===== config.mk =====
export PLATFORM = asap7
export DESIGN_NAME = etc_kloop_ctrl_flat
export DESIGN_NICKNAME = d
export VERILOG_FILES = /design/src/rtl/etc_kloop_ctrl_if.sv /design/src/rtl/etc_kloop_ctrl.sv /design/src/flat_wrapper.sv
export SDC_FILE = /design/constraint.sdc
export NUM_CORES = 1
export LEC_CHECK = 0
export BUFFER_PORTS_ARGS = -buffer_cell BUFx3_ASAP7_75t_R
export CAP_MARGIN = 20
export CORE_AREA = 1 1 51.7 51.9
export CORNER = BC
export DETAILED_ROUTE_END_ITERATION = 7
export DIE_AREA = 0 0 52.7 52.9
export SYNTH_ARGS = -nofsm -noshare
export SYNTH_HDL_FRONTEND = slang
export SYNTH_SLANG_ARGS = --single-unit

===== constraint.sdc =====
# times in ps, capacitances in fF
create_clock -name clk -period 710 [get_ports clk]
set_clock_uncertainty 15 [all_clocks]
set_input_delay 35.5 -clock clk [delete_from_list [all_inputs] [get_ports clk]]
set_output_delay 35.5 -clock clk [all_outputs]
set_load 1 [all_outputs]

===== src/rtl/etc_kloop_ctrl_if.sv =====
// etc_kloop_ctrl_if: tile stream, etc operand/product and result handshake bundle
interface etc_kloop_ctrl_if #(
    parameter int W  = 16,
    parameter int CW = 8
);
    logic                   start;
    logic [CW-1:0]          ktiles;
    logic                   tile_valid;
    logic                   tile_ready;
    logic [3:0][3:0][W-1:0] tileA;
    logic [3:0][3:0][W-1:0] tileB;
    logic [3:0][3:0][W-1:0] etc_inA;
    logic [3:0][3:0][W-1:0] etc_inB;
    logic [3:0][3:0][W-1:0] etc_out;
    logic                   res_valid;
    logic                   res_ready;
    logic [3:0][3:0][W-1:0] res;
    logic                   busy;

    modport master (
        input  start, ktiles, tile_valid, tileA, tileB, etc_out, res_ready,
        output tile_ready, etc_inA, etc_inB, res_valid, res, busy
    );

    modport slave (
        output start, ktiles, tile_valid, tileA, tileB, etc_out, res_ready,
        input  tile_ready, etc_inA, etc_inB, res_valid, res, busy
    );
endinterface


===== src/rtl/etc_kloop_ctrl.sv =====
// etc_kloop_ctrl: feeds K tile pairs through a 2-cycle etc core and accumulates C = sum(A_k*B_k)
module etc_kloop_ctrl #(
    parameter int W  = 16,
    parameter int CW = 8
) (
    input logic clk,
    input logic rst,
    etc_kloop_ctrl_if.master bus
);
    typedef enum logic [1:0] {IDLE, FEED, DRAIN, DONE} state_t;

    state_t                 state;
    logic [CW-1:0]          kreg;
    logic [CW-1:0]          issued;
    logic [CW-1:0]          retired;
    logic [CW-1:0]          retiredNext;
    logic [1:0]             vpipe;
    logic [3:0][3:0][W-1:0] acc;
    logic [3:0][3:0][W-1:0] accSum;
    logic                   tileReady;
    logic                   resValid;
    logic                   busyReg;
    logic                   issue;

    assign issue         = bus.tile_valid & tileReady;
    assign bus.tile_ready = tileReady;
    assign bus.res_valid  = resValid;
    assign bus.busy       = busyReg;
    assign bus.res        = acc;
    assign bus.etc_inA    = issue ? bus.tileA : '0;
    assign bus.etc_inB    = issue ? bus.tileB : '0;
    // counting the retire happening this cycle lets DONE follow the last product immediately
    assign retiredNext    = retired + CW'(vpipe[1]);

    // element-wise wrapping sum of the accumulator and the current etc product
    always_comb begin
        accSum = '0;
        for (int i = 0; i < 4; i++)
            for (int j = 0; j < 4; j++)
                accSum[i][j] = acc[i][j] + bus.etc_out[i][j];
    end

    // sequencer: in-flight tracking, accumulation and state/handshake registers
    always_ff @(posedge clk or posedge rst) begin
        if (rst) begin
            state     <= IDLE;
            tileReady <= 1'b0;
            resValid  <= 1'b0;
            busyReg   <= 1'b0;
            kreg      <= '0;
            issued    <= '0;
            retired   <= '0;
            vpipe     <= '0;
            acc       <= '0;
        end else begin
            vpipe <= {vpipe[0], issue};
            if (vpipe[1]) begin
                acc     <= accSum;
                retired <= retiredNext;
            end
            case (state)
                IDLE: if (bus.start) begin
                    kreg      <= bus.ktiles;
                    acc       <= '0;
                    issued    <= '0;
                    retired   <= '0;
                    vpipe     <= '0;
                    busyReg   <= 1'b1;
                    tileReady <= bus.ktiles != '0;
                    resValid  <= bus.ktiles == '0;
                    state     <= (bus.ktiles == '0) ? DONE : FEED;
                end
                FEED: if (issue) begin
                    issued <= issued + CW'(1);
                    if (issued + CW'(1) == kreg) begin
                        tileReady <= 1'b0;
                        state     <= DRAIN;
                    end
                end
                DRAIN: if (retiredNext == kreg) begin
                    resValid <= 1'b1;
                    state    <= DONE;
                end
                DONE: if (bus.res_ready) begin
                    resValid <= 1'b0;
                    busyReg  <= 1'b0;
                    state    <= IDLE;
                end
                default: state <= IDLE;
            endcase
        end
    end
endmodule

===== src/flat_wrapper.sv =====
// flat-port wrapper written by rule: the top's interface ports become plain ports
module etc_kloop_ctrl_flat 
#(
    parameter int W  = 16,
    parameter int CW = 8
)
  (clk, rst, bus_start, bus_ktiles, bus_tile_valid, bus_tileA, bus_tileB, bus_etc_out, bus_res_ready, bus_tile_ready, bus_etc_inA, bus_etc_inB, bus_res_valid, bus_res, bus_busy);
  etc_kloop_ctrl_if #(.W(W), .CW(CW)) bus_i ();
  input logic clk;
  input logic rst;
  input wire logic [$bits(bus_i.start)-1:0] bus_start;
  input wire logic [$bits(bus_i.ktiles)-1:0] bus_ktiles;
  input wire logic [$bits(bus_i.tile_valid)-1:0] bus_tile_valid;
  input wire logic [$bits(bus_i.tileA)-1:0] bus_tileA;
  input wire logic [$bits(bus_i.tileB)-1:0] bus_tileB;
  input wire logic [$bits(bus_i.etc_out)-1:0] bus_etc_out;
  input wire logic [$bits(bus_i.res_ready)-1:0] bus_res_ready;
  output wire logic [$bits(bus_i.tile_ready)-1:0] bus_tile_ready;
  output wire logic [$bits(bus_i.etc_inA)-1:0] bus_etc_inA;
  output wire logic [$bits(bus_i.etc_inB)-1:0] bus_etc_inB;
  output wire logic [$bits(bus_i.res_valid)-1:0] bus_res_valid;
  output wire logic [$bits(bus_i.res)-1:0] bus_res;
  output wire logic [$bits(bus_i.busy)-1:0] bus_busy;
  assign bus_i.start = bus_start;
  assign bus_i.ktiles = bus_ktiles;
  assign bus_i.tile_valid = bus_tile_valid;
  assign bus_i.tileA = bus_tileA;
  assign bus_i.tileB = bus_tileB;
  assign bus_i.etc_out = bus_etc_out;
  assign bus_i.res_ready = bus_res_ready;
  assign bus_tile_ready = bus_i.tile_ready;
  assign bus_etc_inA = bus_i.etc_inA;
  assign bus_etc_inB = bus_i.etc_inB;
  assign bus_res_valid = bus_i.res_valid;
  assign bus_res = bus_i.res;
  assign bus_busy = bus_i.busy;
  etc_kloop_ctrl #(.W(W), .CW(CW)) u_core (.clk(clk), .rst(rst), .bus(bus_i));
endmodule

==> impl_metrics.csv, run 1 <==
group,metric,value,unit
run_status,outcome,"complete, no violations",
die,std_cell_rows,188,
drt,wirelength_m2,9640,um
clock_tree,clock-sinks,287,
power_and_ir_drop,irDropWorstVdd,0.00273,V
min_path,holdPathEnd,"u_core.bus.res[255]$_DFF_PP0_",
worst_setup_path,critical-path-max-stage-delay,111,ps
sta,timing.final.setup_violations,0,
worst_setup_path,reg2reg_depth,7,
drt,drt_iter0_markers,1215,
clock_tree,max-clock-path-buffers,3,
sta,setup_repair_after_global_routing_missed_its_margin,"false",
drt,m3RoutedLength,16100,um
grt,pin_count_of_the_biggest_net_entering_global_routing,145,
drt,drtPass1Iterations,4,
cells_and_area,most-common-layout-cells,"BUFx3_ASAP7_75t_R (1567), AND3x1_ASAP7_75t_R (745), BUFx2_ASAP7_75t_R (463)",
synthesis,cells_after_synthesis,4102,
die,floorplan.die_area,2790,sq um
drt,vias,52400,
worst_setup_path,crit_path_end_kind,"flop",
synthesis,yosys.cell_types.count,47,
min_path,holdPathStages,6,
die,floorplan.io_pins,1552,
drt,wl_m4,5610,um
cells_and_area,final_design_area_no_fill,683,sq um
sta,final_worst_path_period_share,63.0,%
drt,number_of_nets_with_antenna_violations_after_detailed_routing,0,
synthesis,ys_seq_elements,287,
worst_setup_path,crit_path_top_delay_cell,"DFFASRHQNx1_ASAP7_75t_R",
power_and_ir_drop,power.static_leakage,445,nW
drt,vias_per_cell,7.72,
place,dp.final_hpwl,33600,um
cells_and_area,final_layout_size_suffix_gt1_share,51.3,%
synthesis,async_reset_ff_share,100,%
power_and_ir_drop,total_power,7.00,mW
place,numPortBuffers,1551,
clock_tree,cts_repair_resize_count,0,
drt,routed_wl,37700,um
worst_setup_path,worst_r2r_end,"u_core.bus.res[30]$_DFF_PP0_",
synthesis,mappedNetlistArea,487,sq um
place,placed_area,638,sq um
clock_tree,clk_root_buffer_cell,"BUFx16f_ASAP7_75t_R",
worst_setup_path,crit_family,"buffers and inverters",
cells_and_area,antenna_cells_inserted,0,
synthesis,ys_dominant_reg_cell,"DFFASRHQNx1_ASAP7_75t_R",
min_path,hold_start,"bus_etc_out[255]",
sta,max_slew_margin,15.1,%
sta,drv_slew,0,
worst_setup_path,worst-setup-path-type,"flop to flop",
synthesis,postSynthAreaPerCell,0.119,sq um
clock_tree,h-tree-depth,1,
die,placeableCoreArea,2570,sq um
sta,finalSetupTns,0,ps
grt,grt_overflow,0,
worst_setup_path,cp.buffers_inverters,2,
cells_and_area,num-nets-final,7008,
drt,drcViolationCount,0,
grt,grt_first_pass_wirelength,46300,um
sta,worst-slew-pin-transition,272,ps
grt,vias_in_the_first_global_route,46700,
run,drv_cap,0,
synthesis,ys_warn_count,1,
power_and_ir_drop,powerDensity,10200,nW/um^2
die,fp.dieW,52.7,um
clock_tree,worstSkewPairLatency,69,ps
die,die_h,52.9,um
place,globalplace.congestion,0.974,
sta,endpoints_failing_hold,0,
clock_tree,clock_buffers_created_by_tritoncts,20,
sta,max_freq,2240,MHz
worst_setup_path,worst-r2r-setup-slack,263,ps
clock_tree,clkSlewWorstSetupHoldPaths,14,ps
worst_setup_path,critical_path.cell_chain,"INVx3, BUFx6f, AND4x1, AOI21x1, OA211x2, XNOR2x1, AND2x2",
synthesis,synth.yosys.seq_area_share,22.3,%
worst_setup_path,cp_data_arrival_time,488,ps
worst_setup_path,worstSetupStartpointType,"flop",
cells_and_area,flow.area_growth_from_synthesis,40.2,%
die,floorplan.initialDensity,19.0,%
cells_and_area,mostFrequentLayoutCell,"BUFx3_ASAP7_75t_R",
grt,grt_use_total,15.5,%
worst_setup_path,worstPathRequired,750,ps
clock_tree,clock_tree_from_tritoncts,"built",
clock_tree,postCtsSetupBuffers,0,
min_path,worst_hold_path_type,"input pin to flop",
worst_setup_path,path_max_fanout,56,
worst_setup_path,r2r-start,"u_core.vpipe[1]$_DFF_PP0_",
sta,final_period_minus_worst_setup_slack,447,ps
drt,drt-wirelength-per-cell,5.55,um
-- through the flow --
stage / worst slack [ps] / std cells / util (%) / hold slack, ps
after floorplan: 112 / 4388 / - / 20.7
after global placement: 286 / 6289 / 24.8 / 20.8
after detailed placement: 286 / 6291 / 24.8 / 21.1
after CTS: 282 / 6789 / 26.6 / 0.0431
after global routing: 248 / 6791 / 26.6 / 1.30
final: 263 / 6791 / 26.6 / 5.45
-- state kept, by name, summed over array words and instances, names as in the netlist --
signal,count
u_core.bus.busy,1
u_core.bus.res,256
u_core.bus.res_valid,1
u_core.bus.tile_ready,1
u_core.issued,8
u_core.kreg,8
u_core.retired,8
u_core.state,2
u_core.vpipe,2
-- routing by layer --
metal	vias up	part of all wire, %	track usage [%]
M4	1111	15	10.8
M5	28	17	15.1
M6	6	0.22	0.324
M1	18300	-	-
M2	28800	26	23.0
M7	-	0	0
M3	4106	43	28.8
-- cell type report --
class	count	area [sq um]
Fill cell	11800	1890
Tie cell	287	12.6
Sequential cell	287	109
Inverter	423	18.9
Clock buffer	25	9.29
Tap cell	566	16.5
Clock inverter	11	1.72
Timing Repair Buffer	2049	174
Multi-Input combinational cell	3143	341
-- cells by family (layout without fill, tap and decap cells) --
group | count (synthesis) | in the layout | synth area share [%]
AO/OA/AOI/OAI | 830 | 830 | 20.5
XOR/XNOR | 397 | 397 | 13.1
adder cells (fa/ha/maj) | 84 | 84 | 2.50
buffers and inverters | 671 | 2508 | 7.69
flip-flops | 287 | 287 | 22.3
other | 1 | 287 | 0.00898
AND/OR/NAND/NOR | 1832 | 1832 | 33.9
-- what timing repair did --
item / 4_1_cts / 5_1_grt
hold buffers: 462 / 0
endpoints found under the hold margin: 295 / 0
endpoints found under the setup margin: 0 / 0
-- worst max-delay path by stage --
stage,startpoint,depth (start not counted),endpoint,slack [ps]
after floorplan,rst,1,u_core.bus.busy$_DFFE_PP0P_,112
after global placement,u_core.vpipe[1]$_DFF_PP0_,7,u_core.bus.res[237]$_DFF_PP0_,286
after detailed placement,u_core.vpipe[1]$_DFF_PP0_,7,u_core.bus.res[237]$_DFF_PP0_,286
after CTS,u_core.vpipe[1]$_DFF_PP0_,7,u_core.bus.res[237]$_DFF_PP0_,282
after global routing,u_core.vpipe[1]$_DFF_PP0_,7,u_core.bus.res[30]$_DFF_PP0_,248
final,u_core.vpipe[1]$_DFF_PP0_,7,u_core.bus.res[30]$_DFF_PP0_,263
-- cells in the mapped netlist (7+ instances only) --
cell type / count / area [sq um]
OA211x2_ASAP7_75t_R: 91 / 10.6
XNOR2x2_ASAP7_75t_R: 341 / 54.7
NOR2x1_ASAP7_75t_R: 75 / 6.56
XNOR2x1_ASAP7_75t_R: 8 / 1.40
OR5x1_ASAP7_75t_R: 12 / 1.40
AND3x2_ASAP7_75t_R: 7 / 0.714
AO221x1_ASAP7_75t_R: 48 / 7.00
MAJx2_ASAP7_75t_R: 68 / 8.92
OR2x2_ASAP7_75t_R: 109 / 9.54
OAI21x1_ASAP7_75t_R: 117 / 13.6
AOI211x1_ASAP7_75t_R: 34 / 5.95
AO222x2_ASAP7_75t_R: 15 / 2.62
BUFx3_ASAP7_75t_R: 20 / 1.75
AND2x2_ASAP7_75t_R: 298 / 26.1
AOI22x1_ASAP7_75t_R: 10 / 1.46
OA21x2_ASAP7_75t_R: 73 / 7.45
OR4x1_ASAP7_75t_R: 69 / 7.04
AND3x1_ASAP7_75t_R: 746 / 65.3
AO22x1_ASAP7_75t_R: 110 / 14.4
BUFx2_ASAP7_75t_R: 224 / 16.3
NAND2x1_ASAP7_75t_R: 202 / 17.7
NAND3x1_ASAP7_75t_R: 14 / 2.25
OR3x1_ASAP7_75t_R: 201 / 17.6
AOI221x1_ASAP7_75t_R: 10 / 2.04
AO32x1_ASAP7_75t_R: 52 / 6.07
NOR3x1_ASAP7_75t_R: 17 / 2.73
AOI21x1_ASAP7_75t_R: 73 / 8.51
AND4x1_ASAP7_75t_R: 75 / 7.65
AO21x1_ASAP7_75t_R: 167 / 14.6
XOR2x2_ASAP7_75t_R: 48 / 7.70
INVx1_ASAP7_75t_R: 402 / 17.6
DFFASRHQNx1_ASAP7_75t_R: 287 / 109
INVx2_ASAP7_75t_R: 21 / 1.22
FAx1_ASAP7_75t_R: 16 / 3.27
OA222x2_ASAP7_75t_R: 16 / 2.80
-- power breakdown --
part | internal [mW] | total, mW | switching (mW) | leakage, nW
Sequential | 0.917 | 1.29 | 0.376 | 31.6
Combinational | 2.61 | 5.01 | 2.41 | 403
Clock | 0.407 | 0.692 | 0.285 | 10.7
Total | 3.93 | 7.00 | 3.07 | 445
-- worst min-delay path, stage by stage --
cell,delay [ps]
BUFx2_ASAP7_75t_R,14
BUFx3_ASAP7_75t_R,13
BUFx2_ASAP7_75t_R,12
AOI211x1_ASAP7_75t_R,8
OAI21x1_ASAP7_75t_R,9
NAND2x1_ASAP7_75t_R,5
Power figures use the tool's default switching activity.
==> run 2, diff against run 1 <==
- CORE_AREA: 1 1 51.7 51.9 -> 1 1 51.3 51.5
- DIE_AREA: 0 0 52.7 52.9 -> 0 0 52.3 52.5
- clock period: 710 -> 380 ps (I/O delays scaled with it)
==> run 2 against run 1 <==
First-iteration DRC count up 25%. Sequential power up 87%. Combinational power up 97%. Clock power up 91%.
==> impl_metrics.csv, run 2 (synthesized netlist as in run 1, its figures left out) <==
group,metric,value,unit
min_path,holdPathStages,6,
sta,setup_repair_after_global_routing_missed_its_margin,"false",
worst_setup_path,crit_family,"buffers and inverters",
run_status,outcome,"complete, no violations",
sta,max_slew_margin,9.67,%
grt,vias_in_the_first_global_route,49800,
clock_tree,clock_tree_from_tritoncts,"built",
place,numPortBuffers,1551,
drt,drcViolationCount,0,
sta,drv_slew,0,
die,std_cell_rows,186,
cells_and_area,final-seq-area,109,sq um
min_path,holdPathEnd,"u_core.bus.res[236]$_DFF_PP0_",
die,floorplan.io_pins,1552,
power_and_ir_drop,total_power,13.6,mW
sta,worst-slew-pin-transition,289,ps
die,placeableCoreArea,2520,sq um
power_and_ir_drop,switching_part_of_the_total_power,42.5,%
run,drv_cap,0,
worst_setup_path,crit_path_top_delay_cell,"BUFx3_ASAP7_75t_R",
worst_setup_path,cp_data_arrival_time,319,ps
power_and_ir_drop,p_sw,5.77,mW
die,floorplan.die_area,2750,sq um
clock_tree,worstSkewPairLatency,71,ps
cells_and_area,largest_register_ffs,256,
sta,setup_ws,27.0,ps
place,globalplace.congestion,1.08,
worst_setup_path,critical-path-max-stage-delay,65,ps
drt,vias_per_cell,7.59,
cells_and_area,flow.area_growth_from_synthesis,47.6,%
place,placed_area,641,sq um
worst_setup_path,path_max_fanout,74,
worst_setup_path,critical_path.cell_chain,"INVx3, BUFx3, AND3x1, BUFx3",
power_and_ir_drop,power.static_leakage,471,nW
clock_tree,max-clock-path-buffers,3,
grt,pin_count_of_the_biggest_net_entering_global_routing,153,
drt,drt_iter0_markers,1522,
worst_setup_path,worst-r2r-setup-slack,27,ps
power_and_ir_drop,power.share.clock,9.7,%
sta,final_period_minus_worst_setup_slack,353,ps
sta,final.hold.worst_slack,7.40,ps
clock_tree,h-tree-depth,1,
power_and_ir_drop,powerDensity,18900,nW/um^2
worst_setup_path,cp.buffers_inverters,3,
cells_and_area,multi_input_comb_area,341,sq um
drt,vias,55200,
cells_and_area,most-common-layout-cells,"BUFx3_ASAP7_75t_R (1597), BUFx2_ASAP7_75t_R (919), AND3x1_ASAP7_75t_R (745)",
drt,routed_wl,37500,um
worst_setup_path,worst-setup-path-type,"flop to output pin",
clock_tree,clock_buffers_created_by_tritoncts,21,
cells_and_area,final_layout_size_suffix_gt1_share,54.8,%
clock_tree,clock-sinks,287,
worst_setup_path,worstPathRequired,346,ps
sta,endpoints_failing_hold,0,
worst_setup_path,reg2reg_depth,14,
clock_tree,clk_root_buffer_cell,"BUFx16f_ASAP7_75t_R",
sta,timing.final.setup_violations,0,
worst_setup_path,crit_path_end_kind,"output pin",
drt,number_of_nets_with_antenna_violations_after_detailed_routing,0,
place,dp.final_hpwl,32900,um
grt,grt_first_pass_wirelength,46700,um
grt,grt_overflow,0,
sta,final_worst_path_period_share,92.9,%
clock_tree,postCtsSetupBuffers,0,
place,pre_cts_slack,39.6,ps
die,floorplan.initialDensity,19.3,%
clock_tree,clkSlewWorstSetupHoldPaths,21,ps
worst_setup_path,cp_common_cell,"BUFx3_ASAP7_75t_R",
cells_and_area,instances_no_fill,7274,
worst_setup_path,worstSetupStartpointType,"flop",
cells_and_area,nFillCells,11600,
sta,max_freq,2830,MHz
cells_and_area,final_design_area_no_fill,719,sq um
place,dp_cells,6322,
die,die_h,52.5,um
power_and_ir_drop,combPwrFrac,72.5,%
power_and_ir_drop,irDropWorstVdd,0.00572,V
power_and_ir_drop,internal_pwr_total,7.81,mW
worst_setup_path,r2r-start,"u_core.bus.res[0]$_DFF_PP0_",
min_path,hold_start,"bus_etc_out[236]",
cells_and_area,mostFrequentLayoutCell,"BUFx3_ASAP7_75t_R",
power_and_ir_drop,sequential_group_share_of_total_power,17.8,%
die,fp.dieW,52.3,um
grt,grt_use_total,15.7,%
clock_tree,cts_repair_resize_count,0,
sta,finalSetupTns,0,ps
drt,drtPass1Iterations,5,
cells_and_area,antenna_cells_inserted,0,
min_path,worst_hold_path_type,"input pin to flop",
cells_and_area,num-nets-final,7498,
cells_and_area,finish.utilization,28.5,%
worst_setup_path,worst_r2r_end,"u_core.bus.res[12]$_DFF_PP0_",
drt,drt-wirelength-per-cell,5.16,um
==> run 2: final cells by class <==
type                       count  area share (%)
sequential                   287            15.1
clock buffer                  29            1.40
tie                          287            1.75
tap                          560            2.27
timing repair buffer        2538            29.2
clock inverter                 7           0.156
multi-input combinational   3143            47.4
inverter                     423            2.63
==> run 2: what timing repair did <==
action | 4_1_cts | 5_1_grt
endpoints found under the hold margin | 372 | 0
hold buffers | 916 | 0
setup endpoints to repair | 0 | 0
==> run 2: worst max-delay path by stage <==
stage | from | end | cells after the start
floorplan | rst | u_core.bus.busy$_DFFE_PP0P_ | 1
global placement | u_core.bus.res[0]$_DFF_PP0_ | u_core.bus.res[14]$_DFF_PP0_ | 11
detailed placement | u_core.bus.res[0]$_DFF_PP0_ | u_core.bus.res[14]$_DFF_PP0_ | 11
CTS | u_core.bus.res[0]$_DFF_PP0_ | u_core.bus.res[12]$_DFF_PP0_ | 14
global route | u_core.bus.res[0]$_DFF_PP0_ | u_core.bus.res[12]$_DFF_PP0_ | 14
finish | u_core.bus.tile_ready$_DFFE_PP0P_ | bus_etc_inA[102] | 4
==> run 2: layer usage <==
metal  track usage [%]  routed length, um  vias up
M6               0.981                266       46
M4                9.43               5300     1253
M1                   -                  -    19300
M5                18.1               7290       92
M2                23.2               9360    29800
M7                1.86                549        -
M3                26.7              14800     4675
==> run 2: worst min-delay path, cell delays in order <==
cell and delay (ps):
BUFx2_ASAP7_75t_R 10, BUFx3_ASAP7_75t_R 13, BUFx2_ASAP7_75t_R 13, XNOR2x2_ASAP7_75t_R 19
OR3x1_ASAP7_75t_R 19, AND3x1_ASAP7_75t_R 11
==> run 2: power by group through the flow <==
stage / registers (mW) / logic, mW / clock network (mW)
2_1_floorplan: 2.26 / 6.69 / 0
3_3_place_gp: 2.41 / 8.94 / 0
3_5_place_dp: 2.42 / 8.99 / 0
4_1_cts: 2.40 / 9.78 / 1.34
5_1_grt: 2.45 / 10.2 / 1.37
6_report: 2.41 / 9.85 / 1.32
==> run 3, diff against run 2 <==
- CTS_BUF_LIST: unset -> BUFx8_ASAP7_75t_R
==> run 3 against run 2 <==
Utilization about the same. Highest routed layer unchanged. Largest cell class unchanged. Critical path type unchanged. Hold slack worse by 1.9 ps. Combinational power about the same. First-iteration DRC count up 1.9%. Global-route usage up 0.067 points.
==> impl_metrics.csv, run 3 (synthesized netlist as in run 1, its figures left out) <==
group,metric,value,unit
sta,final_worst_path_period_share,92.2,%
clock_tree,h-tree-depth,2,
grt,vias_in_the_first_global_route,50100,
grt,grt_use_total,15.7,%
power_and_ir_drop,power.static_leakage,469,nW
grt,grt_first_pass_wirelength,46800,um
worst_setup_path,worstSetupStartpointType,"flop",
cells_and_area,mostFrequentLayoutCell,"BUFx3_ASAP7_75t_R",
cells_and_area,largest_register_ffs,256,
sta,worst-slew-pin-transition,246,ps
worst_setup_path,cp.buffers_inverters,3,
drt,drt_iter0_markers,1551,
worst_setup_path,crit_family,"buffers and inverters",
worst_setup_path,worst-setup-path-type,"flop to output pin",
min_path,worst_hold_path_type,"input pin to flop",
run,drv_cap,0,
worst_setup_path,worstPathRequired,346,ps
cells_and_area,final_design_area_no_fill,719,sq um
drt,number_of_nets_with_antenna_violations_after_detailed_routing,0,
worst_setup_path,crit_path_top_delay_cell,"BUFx3_ASAP7_75t_R",
die,placeableCoreArea,2520,sq um
cells_and_area,antenna_cells_inserted,0,
cells_and_area,finish.utilization,28.5,%
sta,max_freq,2850,MHz
cells_and_area,most-common-layout-cells,"BUFx3_ASAP7_75t_R (1597), BUFx2_ASAP7_75t_R (928), AND3x1_ASAP7_75t_R (745)",
worst_setup_path,critical_path.cell_chain,"INVx3, BUFx3, AND3x1, BUFx3",
drt,vias_per_cell,7.58,
die,floorplan.die_area,2750,sq um
cells_and_area,nFillCells,11700,
place,pre_cts_slack,39.6,ps
cells_and_area,final-seq-area,109,sq um
place,globalplace.congestion,1.08,
cells_and_area,num-nets-final,7531,
drt,drcViolationCount,0,
sta,final_period_minus_worst_setup_slack,350,ps
drt,wl_m4,5260,um
die,floorplan.io_pins,1552,
clock_tree,cts_repair_resize_count,0,
run_status,outcome,"complete, no violations",
place,numPortBuffers,1551,
cells_and_area,multi_input_comb_area,341,sq um
die,fp.dieW,52.3,um
clock_tree,max-clock-path-buffers,3,
sta,finalSetupTns,0,ps
grt,pin_count_of_the_biggest_net_entering_global_routing,153,
clock_tree,clkSlewWorstSetupHoldPaths,12,ps
drt,m3RoutedLength,14900,um
worst_setup_path,path_max_fanout,74,
worst_setup_path,cp_data_arrival_time,316,ps
die,die_h,52.5,um
drt,drt-wirelength-per-cell,5.14,um
place,placed_area,641,sq um
sta,endpoints_failing_hold,0,
sta,timing.final.setup_violations,0,
drt,wirelength_m2,9450,um
clock_tree,worstSkewPairLatency,75,ps
worst_setup_path,cp_common_cell,"BUFx3_ASAP7_75t_R",
sta,setup_ws,29.5,ps
cells_and_area,final_layout_size_suffix_gt1_share,55.1,%
clock_tree,clk_root_buffer_cell,"BUFx8_ASAP7_75t_R",
power_and_ir_drop,irDropWorstVdd,0.00448,V
place,dp.final_hpwl,32900,um
sta,drv_slew,0,
die,floorplan.initialDensity,19.3,%
clock_tree,clock_buffers_created_by_tritoncts,42,
sta,setup_repair_after_global_routing_missed_its_margin,"false",
grt,grt_overflow,0,
drt,vias,55500,
clock_tree,clock-sinks,287,
die,std_cell_rows,186,
clock_tree,clock_tree_from_tritoncts,"built",
sta,max_slew_margin,23.0,%
drt,routed_wl,37600,um
power_and_ir_drop,powerDensity,18700,nW/um^2
worst_setup_path,crit_path_end_kind,"output pin",
cells_and_area,flow.area_growth_from_synthesis,47.5,%
drt,drtPass1Iterations,6,
worst_setup_path,critical-path-max-stage-delay,66,ps
[run 3: worst paths after layout]
kind                                                    from                       endpoint  slack [ps]  cells after the start
hold reg to reg                    u_core.vpipe[0]$_DFF_PP0_      u_core.vpipe[1]$_DFF_PP0_          23                      1
max in group asynchronous                                rst  u_core.bus.res[215]$_DFF_PP0_         228                      7
hold / removal                               bus_etc_out[78]   u_core.bus.res[78]$_DFF_PP0_           5                      6
min in group asynchronous                                rst   u_core.bus.res[92]$_DFF_PP0_          11                      7
setup reg to reg                 u_core.bus.res[0]$_DFF_PP0_   u_core.bus.res[14]$_DFF_PP0_          35                     11
setup / recovery           u_core.bus.tile_ready$_DFFE_PP0P_               bus_etc_inA[100]          30                      4
[run 3: metrics by stage]
stage,cells,hold WS [ps],total power [mW]
2_1_floorplan,4388,8.88,8.95
3_3_place_gp,6322,20.6,11.3
3_5_place_dp,6322,20.7,11.4
4_1_cts,7319,0.0121,13.3
5_1_grt,7324,0.182,13.8
6_report,7324,5.46,13.4
[run 3: repair_timing]
| item | in CTS | in global routing |
|---|---|---|
| endpoints found under the setup margin | 0 | 0 |
| setup buffers | 0 | 0 |
| endpoints found under the hold margin | 347 | 5 |
| hold buffers | 923 | 5 |
[run 3: worst register-to-register path: stages, from the launching register on]
cell	delay, ps
DFFASRHQNx1_ASAP7_75t_R	48
INVx1_ASAP7_75t_R	16
NAND2x1_ASAP7_75t_R	17
FAx1_ASAP7_75t_R	26
AND2x2_ASAP7_75t_R	23
AO221x1_ASAP7_75t_R	29
AO221x1_ASAP7_75t_R	38
AND3x2_ASAP7_75t_R	31
OR5x1_ASAP7_75t_R	32
OA211x2_ASAP7_75t_R	28
XNOR2x1_ASAP7_75t_R	9
AND2x2_ASAP7_75t_R	16
[run 3: cell type report]
type / instances / area share, %
inverter: 423 / 2.63
tie: 287 / 1.75
multi-input combinational: 3143 / 47.5
tap: 560 / 2.27
timing repair buffer: 2550 / 29.4
clock inverter: 26 / 0.237
clock buffer: 48 / 1.17
sequential: 287 / 15.1
[run 3: layer usage]
metal | vias to the layer above | part of all wire, % | GRT usage, %
M1 | 19400 | - | -
M2 | 30200 | 25 | 23.4
M3 | 4606 | 40 | 26.9
M4 | 1238 | 14 | 9.45
M5 | 88 | 19 | 17.8
M6 | 40 | 0.81 | 1.10
M7 | - | 1.4 | 1.89
[run 3: power by group]
part	internal, mW	switching, mW
Clock	0.595	0.531
Combinational	5.31	4.57
Sequential	1.72	0.697
